### config.mk
export PLATFORM = asap7
export DESIGN_NAME = hack_cpu_ctrl
export DESIGN_NICKNAME = d
export VERILOG_FILES = /design/src/rtl/hack_pkg.sv /design/src/rtl/hack_jump_cond.sv /design/src/rtl/hack_cpu_ctrl.sv
export SDC_FILE = /design/constraint.sdc
export NUM_CORES = 1
export LEC_CHECK = 0
export ABC_AREA = 1
export ABC_CLOCK_PERIOD_IN_PS = 800
export BUFFER_PORTS_ARGS = -buffer_cell BUFx2_ASAP7_75t_R
export CORE_MARGIN = 2
export CORE_UTILIZATION = 26
export CORNER = TC
export CTS_BUF_LIST = BUFx2_ASAP7_75t_R BUFx4_ASAP7_75t_R BUFx8_ASAP7_75t_R
export CTS_CLUSTER_DIAMETER = 40
export DETAILED_ROUTE_END_ITERATION = 12
export GPL_TIMING_DRIVEN = 1
export PLACE_DENSITY = 0.44
export REMOVE_ABC_BUFFERS = 1
export SYNTH_ARGS = -nofsm -noshare
export SYNTH_HDL_FRONTEND = slang
export SYNTH_HIERARCHICAL = 1
export SYNTH_MINIMUM_KEEP_SIZE = 0
export SYNTH_SLANG_ARGS = --single-unit
### constraint.sdc
# times in ps, capacitances in fF
create_clock -name clk -period 800 [get_ports clk]
set_clock_uncertainty 5 [all_clocks]
set_input_delay 240 -clock clk [delete_from_list [all_inputs] [get_ports clk]]
set_output_delay 240 -clock clk [all_outputs]
set_load 2 [all_outputs]
### src/rtl/hack_pkg.sv
// hack_pkg: shared definitions for the HACK CPU control unit.
// Holds the controller state encoding, instruction field positions and
// the jump predicate used by both the controller and its jump sub-block.
// Optional macro HACK_HALT_DETECT_EN adds the HALT state encoding.
package hack_pkg;

    typedef enum logic [2:0] {
        S_FETCH  = 3'd0,
        S_DECODE = 3'd1,
        S_READ   = 3'd2,
        S_EXEC   = 3'd3,
        S_WRITE  = 3'd4,
        S_HALT   = 3'd5
    } hack_state_e;

    localparam logic [2:0] ST_FETCH  = S_FETCH;
    localparam logic [2:0] ST_DECODE = S_DECODE;
    localparam logic [2:0] ST_READ   = S_READ;
    localparam logic [2:0] ST_EXEC   = S_EXEC;
    localparam logic [2:0] ST_WRITE  = S_WRITE;
`ifdef HACK_HALT_DETECT_EN
    localparam logic [2:0] ST_HALT   = S_HALT;
`endif

    localparam int IS_C    = 15;
    localparam int A_SEL   = 12;
    localparam int COMP_HI = 11;
    localparam int COMP_LO = 6;
    localparam int DEST_A  = 5;
    localparam int DEST_D  = 4;
    localparam int DEST_M  = 3;
    localparam int JUMP_HI = 2;
    localparam int JUMP_LO = 0;

    function automatic logic jump_taken(input logic [2:0] jbits,
                                        input logic       zr,
                                        input logic       ng);
        return (jbits[2] & ng) | (jbits[1] & zr) | (jbits[0] & ~ng & ~zr);
    endfunction

endpackage

### src/rtl/hack_jump_cond.sv
// hack_jump_cond: combinational jump predicate for HACK C-instructions.
// Decides from the three jump bits and the ALU flags whether PC loads A.
module hack_jump_cond
    import hack_pkg::*;
(
    input  logic [2:0] jbits,
    input  logic       zr,
    input  logic       ng,
    output logic       take
);

    // Evaluate the jump condition against the current ALU flags.
    always_comb begin
        take = jump_taken(jbits, zr, ng);
    end

endmodule

### src/rtl/hack_cpu_ctrl.sv
// hack_cpu_ctrl: multi-cycle HACK CPU control unit.
// Owns A, D, PC, IR, MDR and the pending write (WA/WD); drives the external
// ALU and sequences instruction fetch and data-memory reads/writes through
// valid/ack handshakes. Optional macro HACK_HALT_DETECT_EN adds a HALT state
// entered on an unconditional jump to the current PC, and the halted port.
module hack_cpu_ctrl
    import hack_pkg::*;
(
    input  logic        clk,
    input  logic        reset,
    output logic [14:0] imem_addr,
    output logic        imem_req,
    input  logic        imem_valid,
    input  logic [15:0] imem_data,
    output logic [14:0] dmem_addr,
    output logic        dmem_rd,
    output logic        dmem_wr,
    output logic [15:0] dmem_wdata,
    input  logic [15:0] dmem_rdata,
    input  logic        dmem_ack,
    output logic [15:0] alu_x,
    output logic [15:0] alu_y,
    output logic [5:0]  alu_control,
    input  logic [15:0] alu_out,
    input  logic        alu_zr,
    input  logic        alu_ng,
    output logic [14:0] pc,
    output logic [15:0] a_reg,
    output logic [15:0] d_reg
`ifdef HACK_HALT_DETECT_EN
    ,
    output logic        halted
`endif
);

    logic [2:0]  state;
    logic [15:0] ir;
    logic [15:0] mdr;
    logic [14:0] wa;
    logic [15:0] wd;
    logic [14:0] pc_inc;
    logic        jump_take;
    logic        unused_ir_bits;

    hack_jump_cond u_jump (
        .jbits (ir[JUMP_HI:JUMP_LO]),
        .zr    (alu_zr),
        .ng    (alu_ng),
        .take  (jump_take)
    );

`ifdef HACK_HALT_DETECT_EN
    logic halt_hit;

    // A taken unconditional jump onto itself can never leave, so it halts.
    always_comb begin
        halt_hit = (ir[JUMP_HI:JUMP_LO] == 3'b111) && (a_reg[14:0] == pc);
    end
`endif

    // Sequential PC candidate and the intentionally ignored IR[14:13] bits.
    always_comb begin
        pc_inc         = pc + 15'd1;
        unused_ir_bits = ^ir[14:13];
    end

    // Controller FSM and architectural register updates.
    always_ff @(posedge clk) begin
        if (reset) begin
            state <= ST_FETCH;
            pc    <= '0;
            a_reg <= '0;
            d_reg <= '0;
            ir    <= '0;
            mdr   <= '0;
            wa    <= '0;
            wd    <= '0;
        end else begin
            case (state)
                ST_FETCH: begin
                    if (imem_valid) begin
                        ir    <= imem_data;
                        state <= ST_DECODE;
                    end
                end
                ST_DECODE: begin
                    if (!ir[IS_C]) begin
                        a_reg <= ir;
                        pc    <= pc_inc;
                        state <= ST_FETCH;
                    end else if (ir[A_SEL]) begin
                        state <= ST_READ;
                    end else begin
                        state <= ST_EXEC;
                    end
                end
                ST_READ: begin
                    if (dmem_ack) begin
                        mdr   <= dmem_rdata;
                        state <= ST_EXEC;
                    end
                end
                ST_EXEC: begin
                    if (ir[DEST_A]) a_reg <= alu_out;
                    if (ir[DEST_D]) d_reg <= alu_out;
                    pc <= jump_take ? a_reg[14:0] : pc_inc;
                    if (ir[DEST_M]) begin
                        wa    <= a_reg[14:0];
                        wd    <= alu_out;
                        state <= ST_WRITE;
                    end else begin
                        state <= ST_FETCH;
                    end
`ifdef HACK_HALT_DETECT_EN
                    if (halt_hit) state <= ST_HALT;
`endif
                end
                ST_WRITE: begin
                    if (dmem_ack) state <= ST_FETCH;
                end
`ifdef HACK_HALT_DETECT_EN
                ST_HALT: begin
                    state <= ST_HALT;
                end
`endif
                default: begin
                    state <= ST_FETCH;
                end
            endcase
        end
    end

    // Strobes follow the state but are forced low while reset is asserted.
    always_comb begin
        imem_req    = (state == ST_FETCH) && !reset;
        dmem_rd     = (state == ST_READ)  && !reset;
        dmem_wr     = (state == ST_WRITE) && !reset;
        imem_addr   = pc;
        dmem_addr   = (state == ST_WRITE) ? wa : a_reg[14:0];
        dmem_wdata  = wd;
        alu_x       = d_reg;
        alu_y       = ir[A_SEL] ? mdr : a_reg;
        alu_control = ir[COMP_HI:COMP_LO];
`ifdef HACK_HALT_DETECT_EN
        halted      = (state == ST_HALT) && !reset;
`endif
    end

endmodule

### asap7_excerpts/config.mk
# Excerpt of asap7/config.mk
# The design's config.mk overrides what is set with ?=.
export DONT_USE_CELLS          = *x1p*_ASAP7* *xp*_ASAP7*
export DONT_USE_CELLS          += SDF* ICG*
export IO_PLACER_H             ?= M4
export IO_PLACER_V             ?= M5
export MIN_ROUTING_LAYER       ?= M2
export MIN_CLK_ROUTING_LAYER   ?= M4
export MAX_ROUTING_LAYER       ?= M7
### asap7_excerpts/tech.lef
# Excerpt of asap7/lef/asap7_tech_1x_201209.lef
LAYER M2
  TYPE ROUTING ;
  DIRECTION HORIZONTAL ;
  WIDTH 0.018 ;
  PITCH 0.045 0.036 ;
END M2
LAYER M3
  TYPE ROUTING ;
  DIRECTION VERTICAL ;
  PITCH 0.036 ;
  WIDTH 0.018 ;
END M3
LAYER M4
  TYPE ROUTING ;
  DIRECTION HORIZONTAL ;
  PITCH 0.048 ;
  WIDTH 0.024 ;
END M4
LAYER M5
  TYPE ROUTING ;
  DIRECTION VERTICAL ;
  PITCH 0.048 ;
  WIDTH 0.024 ;
END M5
LAYER M6
  TYPE ROUTING ;
  DIRECTION HORIZONTAL ;
  PITCH 0.064 ;
  WIDTH 0.032 ;
END M6
LAYER M7
  TYPE ROUTING ;
  DIRECTION VERTICAL ;
  PITCH 0.064 ;
  WIDTH 0.032 ;
  TYPE ROUTING ;
  DIRECTION VERTICAL ;
END M7
# Excerpt of asap7/lef/asap7sc7p5t_28_R_1x_220121a.lef
SITE asap7sc7p5t
  CLASS CORE ;
  SIZE 0.054 BY 0.270 ;
END asap7sc7p5t
### asap7_excerpts/setRC.tcl
# Excerpt of asap7/setRC.tcl
# Resistance in kohm and capacitance in fF, per um of wire. Final timing uses extracted values instead.
set_layer_rc -layer M2 -resistance 4.62311E-02 -capacitance 1.84542E-01
set_layer_rc -layer M3 -resistance 3.63251E-02 -capacitance 1.53955E-01
set_layer_rc -layer M4 -resistance 2.03083E-02 -capacitance 1.89434E-01
set_layer_rc -layer M5 -resistance 1.93005E-02 -capacitance 1.71593E-01
set_layer_rc -layer M6 -resistance 1.18619E-02 -capacitance 1.76146E-01
set_layer_rc -layer M7 -resistance 1.25311E-02 -capacitance 1.47030E-01
set_wire_rc -signal -resistance 3.23151E-02 -capacitance 1.73323E-01
set_wire_rc -clock -resistance 5.13971E-02 -capacitance 1.44549E-01
### asap7_excerpts/cells.lib
/* Excerpt of the cell library that the flow read, with its values unchanged. It holds, for a
   selection of cell families, the type with the most instances after synthesis of run 1. It also
   covers part of the worst setup path after synthesis of run 1. Delay tables are given for some
   arcs of that path, cut to the rows and columns near its slews and loads. All files have the units
   and conditions of the first. Everything else is left out. */
/* asap7/lib/NLDM/asap7sc7p5t_AO_RVT_TT_nldm_211120.lib.gz */
library (asap7sc7p5t_AO_RVT_TT_nldm_211120) {
  delay_model : table_lookup;
  capacitive_load_unit (1,ff);
  leakage_power_unit : "1pW";
  time_unit : "1ps";
  voltage_unit : "1V";
  nom_temperature : 25;
  nom_voltage : 0.7;
  operating_conditions (PVT_0P7V_25C) {
    process : 1;
    temperature : 25;
    voltage : 0.7;
  }
  cell (AO21x1_ASAP7_75t_R) {
    area : 0.08748;
    leakage_power () {
      value : 121.333;
    }
    pin (Y) {
      direction : output;
      function : "(A1 * A2) + (B)";
      max_capacitance : 46.08;
    }
    pin (A1) {
      direction : input;
      capacitance : 0.556025;
      rise_capacitance : 0.556025;
      fall_capacitance : 0.547479;
    }
    pin (A2) {
      direction : input;
      capacitance : 0.57002;
      rise_capacitance : 0.57002;
      fall_capacitance : 0.56961;
    }
    pin (B) {
      direction : input;
      capacitance : 0.570737;
      rise_capacitance : 0.56451;
      fall_capacitance : 0.570737;
    }
  }
}
/* asap7/lib/NLDM/asap7sc7p5t_INVBUF_RVT_TT_nldm_220122.lib.gz */
library (asap7sc7p5t_INVBUF_RVT_TT_nldm_211120) {
  lu_table_template (delay_template_7x7_x1) {
    variable_1 : input_net_transition;
    variable_2 : total_output_net_capacitance;
  }
  cell (BUFx2_ASAP7_75t_R) {
    area : 0.0729;
    leakage_power () {
      value : 136.426;
    }
    pin (Y) {
      direction : output;
      function : "A";
      max_capacitance : 92.16;
      timing () {
        related_pin : "A";
        timing_sense : positive_unate;
        timing_type : combinational;
        cell_rise (delay_template_7x7_x1) {
          index_1 ("40, 80");
          index_2 ("5.76, 11.52, 23.04");
          values ( \
            "37.1229, 48.6769, 71.4952", \
            "44.615, 56.2311, 79.1033" \
          );
        }
        cell_fall (delay_template_7x7_x1) {
          index_1 ("5, 10");
          index_2 ("1.44, 2.88, 5.76, 11.52");
          values ( \
            "18.469, 21.5177, 26.7805, 36.4587", \
            "20.1543, 23.2247, 28.4881, 38.1668" \
          );
        }
      }
    }
    pin (A) {
      direction : input;
      capacitance : 0.534279;
      rise_capacitance : 0.534279;
      fall_capacitance : 0.53423;
    }
  }
  cell (INVx1_ASAP7_75t_R) {
    area : 0.04374;
    leakage_power () {
      value : 51.1588;
    }
    pin (Y) {
      direction : output;
      function : "!A";
      max_capacitance : 46.08;
      timing () {
        related_pin : "A";
        timing_sense : negative_unate;
        timing_type : combinational;
        cell_rise (delay_template_7x7_x1) {
          index_1 ("5, 10, 20");
          index_2 ("1.44, 2.88, 5.76");
          values ( \
            "9.84125, 15.5755, 26.9756", \
            "11.6159, 17.3129, 28.738", \
            "15.2686, 21.1646, 32.4575" \
          );
        }
      }
    }
    pin (A) {
      direction : input;
      capacitance : 0.619928;
      rise_capacitance : 0.619928;
      fall_capacitance : 0.619647;
    }
  }
}
/* asap7/lib/NLDM/asap7sc7p5t_SEQ_RVT_TT_nldm_220123.lib */
library (asap7sc7p5t_SEQ_RVT_TT_nldm_220123) {
  cell (DFFHQNx1_ASAP7_75t_R) {
    area : 0.2916;
    leakage_power () {
      value : 229.737;
    }
    pin (QN) {
      direction : output;
      function : "IQN";
      max_capacitance : 46.08;
    }
    pin (CLK) {
      direction : input;
      capacitance : 0.474736;
      rise_capacitance : 0.474467;
      fall_capacitance : 0.474736;
    }
    pin (D) {
      direction : input;
      capacitance : 0.558822;
      rise_capacitance : 0.558822;
      fall_capacitance : 0.555706;
    }
    ff (IQN,IQNN) {
      clocked_on : "CLK";
      next_state : "!D";
    }
  }
}
/* asap7/lib/NLDM/asap7sc7p5t_SIMPLE_RVT_TT_nldm_211120.lib.gz */
library (asap7sc7p5t_SIMPLE_RVT_TT_nldm_211120) {
  lu_table_template (delay_template_7x7_x1) {
    variable_1 : input_net_transition;
    variable_2 : total_output_net_capacitance;
  }
  cell (AND2x2_ASAP7_75t_R) {
    area : 0.08748;
    pin (Y) {
      direction : output;
      function : "(A * B)";
      max_capacitance : 92.16;
      timing () {
        related_pin : "A";
        timing_sense : positive_unate;
        timing_type : combinational;
        cell_rise (delay_template_7x7_x1) {
          index_1 ("20, 40");
          index_2 ("1.44, 2.88");
          values ( \
            "23.1758, 26.7769", \
            "27.0086, 30.6699" \
          );
        }
      }
    }
    pin (A) {
      direction : input;
      capacitance : 0.483326;
      rise_capacitance : 0.483326;
      fall_capacitance : 0.470103;
    }
    pin (B) {
      direction : input;
      capacitance : 0.526322;
      rise_capacitance : 0.526025;
      fall_capacitance : 0.526322;
    }
  }
  cell (NAND2x1_ASAP7_75t_R) {
    area : 0.08748;
    leakage_power () {
      value : 91.2355;
    }
    pin (Y) {
      direction : output;
      function : "(!A) + (!B)";
      max_capacitance : 46.08;
    }
    pin (A) {
      direction : input;
      capacitance : 0.990183;
      rise_capacitance : 0.990183;
      fall_capacitance : 0.953971;
    }
    pin (B) {
      direction : input;
      capacitance : 0.990331;
      rise_capacitance : 0.988843;
      fall_capacitance : 0.990331;
    }
  }
}
# Cells and area after synthesis of run 1, for the excerpt's cell types

Cells by type:

| library cell                  | count | total area (um^2) |
|---|---|---|
| DFFHQNx1                      | 113   | 32.951 |
| NAND2x1                       | 108   | 9.448 |
| INVx1                         | 80    | 3.499 |
| AO21x1                        | 73    | 6.386 |
| BUFx2                         | 66    | 4.811 |
| AND2x2                        | 8     | 0.700 |
| types not in the excerpt (21) | 275   | 29.131 |
| total                         | 723   | 86.926 |

# Cell delays on the worst setup path before layout of run 1

Ideal clock, no wire load.

Path type: input -> output
Input arrival: 240.0 ps

Arcs:

| library cell | arc  | edges      | slew at the input (ps) | fanout | load (fF) | cell delay (ps) | arrival at the output (ps) |
|---|---|---|---|---|---|---|---|
| BUFx2        | A->Y | fall->fall | 0.0                    | 8      | 4.47      | 22.7            | 262.7 |
| INVx1        | A->Y | fall->rise | 19.5                   | 10     | 5.46      | 31.1            | 293.8 |
| BUFx2        | A->Y | rise->rise | 50.4                   | 10     | 6.61      | 40.8            | 334.6 |
| AND2x2       | A->Y | rise->rise | 33.3                   | 1      | 2.00      | 27.1            | 361.7 |

Arrival time: 361.7 ps
Data required time: 555.0 ps
Path slack: 193.3 ps

==> results of run 1 <==
## logic make-up after synthesis
family,after synthesis
buffers and inverters,172
AND/OR/NAND/NOR,205
AO/OA/AOI/OAI,233
flip-flops,113
## metal layers
metal  global-route usage, %  vias to the layer above  part of all wire [%]
M3                     11.42                      273                    45
M6                         0                        0                     0
M4                     3.077                      127                   7.3
M7                         0                        -                     0
M5                     2.564                        0                   5.4
M1                         -                     2567                     -
M2                     12.80                     3401                    43
## layout by cell type (no fill, tap or decap), types with 8 or more instances in the layout
master,instances
AND2x2,8
AND3x1,17
AO21x1,73
AOI21x1,43
BUFx2,189
BUFx8,19
DFFHQNx1,112
INVx1,79
INVx2,8
NAND2x1,108
NOR2x1,60
OA211x2,49
OA21x2,49
OAI21x1,17
## worst max-delay path, cell delays in order (launching register included)
cell,delay [ps]
DFFHQNx1,71
INVx3,33
OR3x1,23
BUFx3,55
NOR2x1,22
AO21x1,25
BUFx2,22
## power groups by stage
stage | clock, mW | combinational (mW) | sequential, mW
4_1_cts | 0.164 | 0.0535 | 0.182
6_report | 0.159 | 0.0521 | 0.182
3_3_place_gp | 0 | 0.0534 | 0.187
3_5_place_dp | 0 | 0.0533 | 0.187
5_1_grt | 0.170 | 0.0557 | 0.182
2_1_floorplan | 0 | 0.0346 | 0.186
## synth_stat cells
library cell / instances
OR2x2: 1
AO21x1: 73
AOI211x1: 1
OR4x1: 1
AND2x2: 8
NAND2x2: 4
AND3x1: 17
BUFx4f: 2
OA21x2: 49
OAI21x1: 17
BUFx6f: 7
OA211x2: 49
INVx1: 80
NAND2x1: 108
INVx4: 2
NAND3x1: 2
NOR2x2: 2
INVx3: 2
OR3x1: 2
BUFx2: 66
BUFx3: 9
INVx2: 3
BUFx12f: 1
DFFHQNx1: 113
AOI21x1: 43
NOR2x1: 60
AOI22x1: 1
## stage by stage
stage                     area [µm²]  cells  worst slack (ps)  utilization (%)
final                          102.1    996             216.4            31.02
after global routing           102.1    996             193.5            31.02
after CTS                      102.1    996             207.7            31.02
after detailed placement       97.82    964             222.4            29.71
after global placement         97.82    964             222.2            29.71
after floorplan                79.81    638             125.2                -
## worst paths after layout
path / startpoint / end / slack, ps / cells after the start
worst max-delay path: state[1]$_SDFFE_PP0P_ / dmem_addr[5] / 216 / 6
worst min-delay path: wa[13]$_SDFFE_PP0P_ / wa[13]$_SDFFE_PP0P_ / 50 / 1
worst max register to register: state[1]$_SDFFE_PP0P_ / dmem_wdata[5]$_SDFFE_PP0P_ / 298 / 6
worst min register to register: wa[13]$_SDFFE_PP0P_ / wa[13]$_SDFFE_PP0P_ / 50 / 1
## cell type report
class / instances / area [µm²]
Inverter: 87 / 4.010
Clock buffer: 22 / 3.572
Multi-Input combinational cell: 438 / 42.87
Timing Repair Buffer: 192 / 14.07
Clock inverter: 10 / 0.7144
Sequential cell: 113 / 32.97
Fill cell: 1713 / 227.1
Tap cell: 134 / 3.907
==> reports/metrics.yaml, run 1 <==
cts_setup_buffers: 0
cp.required_ps: 555
syn_avg_cell_area_um2: 0.1202
tns_ps: 0
ys_seq_elements: 113
cts-root-buf: "BUFx4"
ys_seq_area_share_pct: 37.91
clkTransAtPathRegs_ps: 15
switching_share_pct: 27.03
grt_max_degree: 73
cts-resized-gates: 0
overflow: 0
syn_inst: 723
worst_pin_slew_ps: 213.4
synth-simple-area-share_pct: 21.22
die_width_um: 22.28
finalPower_mw: 0.3928
num_vias: 6368
wire_per_inst_um: 2.515
slew-limit-headroom_pct: 33.31
cts.htree.levels: 4
drive_gt1_share_pct: 40.14
seq_power_share_pct: 46.2
synth.distinct_cells: 27
min_path_type: "reg2reg"
wl_mm: 2.505
core_region_area_um2: 329.2
setup-violations-final: 0
fin_crit_sh_pct: 72.95
combPwrFrac_pct: 13.3
cellPowerDensity_nw_per_um2: 3847
cap_violations: 0
yosysWarnings: 33
p_leak_nw: 100.5
cp_max_fo: 33
status: "completed"
nets: 903
cts_sinks: 113
cts_tree: "done"
hold_slack_ps: 49.70
cts_buffer_depth: 2
drc_errors: 0
clock_latency_ps: 79
hpwl_mm: 1.868
drt_iter0_drc: 109
rsz0062_at_grt: "false"
mappedNetlistArea_um2: 86.93
fmax_mhz: 1714
row_count: 67
first_pass_iters: 5
portBuffers: 187
antenna_left: 0
synth_comb_area_leader: "compound AO/OA/AOI/OAI gates"
synth-compound-area-share_pct: 28.09
synth_area_leaders: "DFFHQNx1 38%, NAND2x1 11%, AO21x1 7.3%, OA211x2 6.6%, NOR2x1 6.0%"
wl_m2_mm: 1.066
hold_viol: 0
synth-adder-area-share_pct: 0
synth-xor-area-share_pct: 0
cts_buffers: 17
p_switching_mw: 0.1062
ios: 188
maxSlewViolCount: 0
initial_core_util_pct: 26.41
dieArea_um2: 496.6
ir_drop_v: 0.001006
dr_wl_m4_um: 183
die_y_um: 22.28
grt_pass1_wl_mm: 3.704
intPower_mw: 0.2865
antenna_cells: 0
period_minus_slack_ps: 583.6
crit_arrival_ps: 339
critical_path_class: "reg2out"
synth_top_area_cell: "DFFHQNx1"
via_per_inst: 6.394
gp_congestion: 0.5385
p_clk_share_pct: 40.5
cts_hold_buf: 0
first_global_vias: 6177
yosysTopAreaCellShare_pct: 37.91
track_usage_pct: 6.093
m3_length_mm: 1.118
cp-start-kind: "register"
worstSetupEndpointType: "primary output"
area_delta_synth_final_pct: 17.46
Power figures use the tool's default switching activity.
==> inputs of run 2 (changes only) <==
--- a/config.mk
+++ b/config.mk
@@ -6,7 +6,7 @@
 export NUM_CORES = 1
 export LEC_CHECK = 0
 export ABC_AREA = 1
-export ABC_CLOCK_PERIOD_IN_PS = 800
+export ABC_CLOCK_PERIOD_IN_PS = 510
 export BUFFER_PORTS_ARGS = -buffer_cell BUFx2_ASAP7_75t_R
 export CORE_MARGIN = 2
 export CORE_UTILIZATION = 26
@@ -15,7 +15,7 @@
 export CTS_CLUSTER_DIAMETER = 40
 export DETAILED_ROUTE_END_ITERATION = 12
 export GPL_TIMING_DRIVEN = 1
-export PLACE_DENSITY = 0.44
+export PLACE_DENSITY = 0.45
 export REMOVE_ABC_BUFFERS = 1
 export SYNTH_ARGS = -nofsm -noshare
 export SYNTH_HDL_FRONTEND = slang
==> constraint.sdc (replaced) <==
# times in ps, capacitances in fF
create_clock -name clk -period 510 [get_ports clk]
set_clock_uncertainty 5 [all_clocks]
set_input_delay 153 -clock clk [delete_from_list [all_inputs] [get_ports clk]]
set_output_delay 153 -clock clk [all_outputs]
set_load 2 [all_outputs]
==> run 2 against run 1 <==
Effect of this change: non-clock buffer count up 4; cell area about the same; final cell count up 0.30%; register-to-register slack worse by 160 ps; clock power up 47%; power up 53%; sequential power up 57%; sequential share of layout area about the same; critical path depth unchanged; first-iteration DRC count up 4.6%; global-route usage up 0.074 points; clock-buffer cell count down 3.
==> reports/metrics.yaml, run 2 (synthesis gave the netlist of run 1 again) <==
status: "completed"  # unchanged
cts-root-buf: "BUFx4"  # unchanged
antenna_left: 0  # unchanged
cts_setup_buffers: 0  # unchanged
cpLargestDelayFamily: "buffers and inverters"  # unchanged
combPwrFrac_pct: 13.8  # was 13.3%
mostFrequentLayoutCell: "BUFx2"  # unchanged
p_clk_share_pct: 38.8  # was 40.5%
ir_drop_v: 0.001770  # was 0.001006 V
cellPowerDensity_nw_per_um2: 5885  # was 3847 nW/µm²
drt_iter0_drc: 114  # was 109
critical_path_class: "reg2out"  # unchanged
row_count: 67  # unchanged
p_switching_mw: 0.1695  # was 0.1062 mW
portBuffers: 187  # unchanged
cap_violations: 0  # unchanged
cts_tree: "done"  # unchanged
slew-limit-headroom_pct: 37.24  # was 33.31%
first_global_vias: 6093  # was 6177
crit_arrival_ps: 333  # was 339 ps
cts.htree.levels: 4  # unchanged
cp-start-kind: "register"  # unchanged
cp_max_fo: 33  # unchanged
slowest_delay_ps: 72  # was 71 ps
setup-violations-final: 0  # unchanged
cts_buffer_depth: 2  # unchanged
worstSetupEndpointType: "primary output"  # unchanged
antenna_cells: 0  # unchanged
hpwl_mm: 1.877  # was 1.868 mm
cts_sinks: 113  # unchanged
clock_latency_ps: 78  # was 79 ps
num_vias: 6474  # was 6368
via_per_inst: 6.480  # was 6.394
grt_pass1_wl_mm: 3.776  # was 3.704 mm
dieArea_um2: 496.6  # unchanged
drc_errors: 0  # unchanged
seq_power_share_pct: 47.4  # was 46.2%
finalNonFillerCells: 999  # was 996
clkTransAtPathRegs_ps: 15  # about the same
cp.required_ps: 352  # was 555 ps
maxSlewViolCount: 0  # unchanged
cp_slowest_cell: "DFFHQNx1"  # unchanged
area_delta_synth_final_pct: 17.41  # was 17.46%
min_path_type: "reg2reg"  # unchanged
critical_path_buf_inv_count: 3  # unchanged
gp_congestion: 0.5345  # was 0.5385
worst_pin_slew_ps: 200.8  # was 213.4 ps
cts_hold_buf: 0  # unchanged
wire_per_inst_um: 2.584  # was 2.515 µm
wl_mm: 2.581  # was 2.505 mm
setup_slack_ps: 18.88  # was 216.4 ps
p_leak_nw: 100.6  # was 100.5 nW
hold_slack_ps: 49.95  # was 49.70 ps
ios: 188  # unchanged
num-fill-cells: 1686  # was 1713
hold_viol: 0  # unchanged
dp_cells: 968  # was 964
switching_share_pct: 28.22  # was 27.03%
tns_ps: 0  # unchanged
dpl_worst_slack_ps: 97.17  # was 222.4 ps
die_width_um: 22.28  # unchanged
track_usage_pct: 6.168  # was 6.093%
die_y_um: 22.28  # unchanged
drive_gt1_share_pct: 40.35  # was 40.14%
intPower_mw: 0.4310  # was 0.2865 mW
fin_crit_sh_pct: 96.30
nets: 907  # was 903
core_region_area_um2: 329.2  # unchanged
worstPathCellList: "INVx3 > OR3x1 > BUFx4 > NOR2x1 > AO21x1 > BUFx2"  # was INVx3 > OR3x1 > BUFx3 > NOR2x1 > AO21x1 > BUFx2
fmax_mhz: 2036
initial_core_util_pct: 26.41  # unchanged
grt_max_degree: 73  # unchanged
cts_buffers: 17  # unchanged
rsz0062_at_grt: "false"  # unchanged
overflow: 0  # unchanged
final_cell_mix: "189 x BUFx2, 112 x DFFHQNx1, 108 x NAND2x1, 79 x INVx1, 73 x AO21x1"  # unchanged
period_minus_slack_ps: 491.1
first_pass_iters: 2  # was 5
[run 2: routing by layer]
metal	track usage [%]	vias to the layer above	wire, µm
M5	2.261	0	124
M3	11.60	307	1165
M2	13.16	3480	1073
M6	0	0	0
M7	0	-	0
M1	-	2574	-
M4	3.170	113	218
[run 2: what timing repair did]
item,4_1_cts,5_1_grt
hold endpoints to repair,0,0
setup endpoints to repair,0,15
resized for setup,0,1
[run 2: final cells by class]
class                      count  area, µm²  share of cell area, %
clock buffer                  19      3.047                  2.986
clock inverter                12     0.8311                 0.8143
inverter                      87      4.010                  3.929
multi-input combinational    438      42.87                  42.00
sequential                   113      32.97                  32.30
tap                          134      3.907                  3.829
timing repair buffer         196      14.43                  14.14
[run 2: per-stage QoR]
step | power [mW] | cell area (µm²) | util (%)
after global routing | 0.6213 | 102.1 | 31.00
after detailed placement | 0.3782 | 98.17 | 29.82
after global placement | 0.3784 | 98.17 | 29.82
final | 0.6006 | 102.1 | 31.00
after floorplan | 0.3462 | 79.81 | -
after CTS | 0.6095 | 102.0 | 31.00
[run 2: worst paths after layout]
path,cells after the start,end,startpoint,slack [ps]
max,6,dmem_addr[10],state[1]$_SDFFE_PP0P_,19
min,1,wa[14]$_SDFFE_PP0P_,wa[14]$_SDFFE_PP0P_,50
max reg2reg,8,a_reg[15]$_SDFFE_PP0P_,state[2]$_SDFFE_PP0P_,138
min reg2reg,1,wa[14]$_SDFFE_PP0P_,wa[14]$_SDFFE_PP0P_,50
[run 2: power groups by stage]
| stage | logic [mW] | clock network (mW) | registers (mW) |
|---|---|---|---|
| final | 0.0829 | 0.233 | 0.285 |
| after CTS | 0.0850 | 0.240 | 0.285 |
| after global routing | 0.0887 | 0.247 | 0.285 |
| after detailed placement | 0.0846 | 0 | 0.294 |
| after global placement | 0.0847 | 0 | 0.294 |
| after floorplan | 0.0542 | 0 | 0.292 |
==> inputs of run 3 (changes only) <==
--- a/config.mk
+++ b/config.mk
@@ -8,6 +8,7 @@
 export ABC_AREA = 1
 export ABC_CLOCK_PERIOD_IN_PS = 510
 export BUFFER_PORTS_ARGS = -buffer_cell BUFx2_ASAP7_75t_R
+export CORE_ASPECT_RATIO = 1.25
 export CORE_MARGIN = 2
 export CORE_UTILIZATION = 26
 export CORNER = TC
==> constraint.sdc (replaced) <==
# times in ps, capacitances in fF
create_clock -name clk -period 510 [get_ports clk]
set_clock_uncertainty 5 [all_clocks]
set_input_delay 25.5 -clock clk [delete_from_list [all_inputs] [get_ports clk]]
set_output_delay 25.5 -clock clk [all_outputs]
set_load 2 [all_outputs]
==> run 3 against run 2 <==
Effect of this change: sequential power hardly changed; global-route usage is 0.27 points higher; flip-flop and latch count stayed put; utilization is 2.7 points higher; final cell count is 13% higher; die area is 0.19% higher; cell area is 8.6% higher; worst hold slack worse by 46 ps; clock power is 6% higher; setup slack better by 96 ps; non-clock buffer count is 109 higher.
==> reports/metrics.yaml, run 3 (synthesis gave the netlist of run 1 again) <==
status: "completed"  # unchanged
grt_pass1_wl_mm: 3.931  # was 3.776 mm
final_cell_mix: "302 x BUFx2, 112 x DFFHQNx1, 108 x NAND2x1, 79 x INVx1, 73 x AO21x1"  # was 189 x BUFx2, 112 x DFFHQNx1, 108 x NAND2x1, 79 x INVx1, 73 x AO21x1
period_minus_slack_ps: 394.7  # was 491.1 ps
tns_ps: 0  # unchanged
drt_iter0_drc: 83  # was 114
finalNonFillerCells: 1125  # was 999
setup-violations-final: 0  # unchanged
first_global_vias: 6685  # was 6093
fin_crit_sh_pct: 77.39  # was 96.30%
antenna_left: 0  # unchanged
drc_errors: 0  # unchanged
dieArea_um2: 497.5  # was 496.6 µm²
multi_input_area_um2: 42.87  # unchanged
worstPathCellList: "INVx3 > OR3x1 > BUFx3 > NOR2x1 > AO21x1 > BUFx2"  # was INVx3 > OR3x1 > BUFx4 > NOR2x1 > AO21x1 > BUFx2
ff_latch_area_um2: 32.97  # unchanged
via_per_inst: 6.146  # was 6.480
p_leak_nw: 108.7  # was 100.6 nW
cap_violations: 0  # unchanged
mostFrequentLayoutCell: "BUFx2"  # unchanged
cp_slowest_cell: "DFFHQNx1"  # unchanged
row_count: 75  # was 67
slew-limit-headroom_pct: 44.14  # was 37.24%
initial_core_util_pct: 26.41  # about the same
clkTransAtPathRegs_ps: 15  # about the same
maxSlewViolCount: 0  # unchanged
min_path_type: "in2reg"  # was reg2reg
gp_congestion: 0.5425  # was 0.5345
worst_pin_slew_ps: 178.8  # was 200.8 ps
slowest_delay_ps: 71  # was 72 ps
fmax_mhz: 2533  # was 2036 MHz
overflow: 0  # unchanged
cp_max_fo: 29  # was 33
area_delta_synth_final_pct: 27.49  # was 17.41%
grt_max_degree: 44  # was 73
rsz0062_at_grt: "false"  # unchanged
cp.required_ps: 480  # was 352 ps
die_width_um: 20.35  # was 22.28 µm
core_region_area_um2: 329.1  # was 329.2 µm²
antenna_cells: 0  # unchanged
cts-root-buf: "BUFx4"  # unchanged
ir_drop_v: 0.001641  # was 0.001770 V
num_vias: 6914  # was 6474
cts_buffer_depth: 2  # unchanged
cellPowerDensity_nw_per_um2: 5679  # was 5885 nW/µm²
cts-resized-gates: 0  # unchanged
cts_tree: "done"  # unchanged
hold_viol: 0  # unchanged
cts_buffers: 17  # unchanged
wire_per_inst_um: 2.372  # was 2.584 µm
track_usage_pct: 6.437  # was 6.168%
wl_mm: 2.669  # was 2.581 mm
nets: 1016  # was 907
cts_sinks: 113  # unchanged
critical_path_class: "reg2out"  # unchanged
ios: 188  # unchanged
cts.htree.levels: 4  # unchanged
crit_arrival_ps: 364  # was 333 ps
cp-start-kind: "register"  # unchanged
drive_gt1_share_pct: 47.08  # was 40.35%
worstSetupEndpointType: "primary output"  # unchanged
num-fill-cells: 1740  # was 1686
clock_latency_ps: 79  # was 78 ps
first_pass_iters: 4  # was 2
die_y_um: 24.44  # was 22.28 µm
portBuffers: 187  # unchanged
dp_cells: 984  # was 968
hpwl_mm: 1.963  # was 1.877 mm
run 3: cell type report:
| type | instances | share of cell area, % |
|---|---|---|
| Sequential cell | 113 | 29.75 |
| Timing Repair Buffer | 305 | 20.18 |
| Clock inverter | 6 | 0.3421 |
| Clock buffer | 26 | 3.486 |
| Tap cell | 150 | 3.947 |
| Multi-Input combinational cell | 438 | 38.68 |
| Inverter | 87 | 3.618 |
run 3: routing by layer:
metal	vias up	routed length [µm]	track usage [%]
M7	-	0	0
M6	0	0	0
M5	0	108	1.810
M4	97	228	3.049
M3	295	1239	12.79
M2	3729	1092	13.75
M1	2793	-	-
run 3: critical path, delay by kind of cell, from the launching register on:
family,cells,cell delay (ps)
AND/OR/NAND/NOR,2,59
AO/OA/AOI/OAI,1,25
flip-flops,1,71
buffers and inverters,3,114
run 3: worst paths after layout:
path | slack [ps] | start | end | cells past startpoint
worst max-delay path | 115 | state[1]$_SDFFE_PP0P_ | dmem_addr[3] | 6
worst min-delay path | 4 | alu_out[4] | a_reg[4]$_SDFFE_PP0P_ | 5
worst max register to register | 120 | state[2]$_SDFFE_PP0P_ | a_reg[15]$_SDFFE_PP0P_ | 7
worst min register to register | 50 | wa[2]$_SDFFE_PP0P_ | wa[2]$_SDFFE_PP0P_ | 1
run 3: repair_timing:
action	4_1_cts	5_1_grt
hold endpoints to repair	72	7
setup buffers	0	0
hold buffers	103	6
run 3: per-stage QoR:
stage	power, mW	cell area, µm²	hold slack [ps]	setup slack (ps)	utilization (%)
2_1_floorplan	0.3462	79.81	15.21	120.0	-
3_3_place_gp	0.3785	98.63	49.90	119.2	29.97
3_5_place_dp	0.3784	98.63	50.11	111.5	29.97
4_1_cts	0.6364	110.4	0.04222	111.6	33.54
5_1_grt	0.6507	110.8	0.3091	93.19	33.67
6_report	0.6293	110.8	4.313	115.3	33.67
run 3: where the power goes:
part | internal [mW] | switching [mW]
combinational | 0.0460 | 0.0508
clock | 0.143 | 0.104
sequential | 0.276 | 0.00974
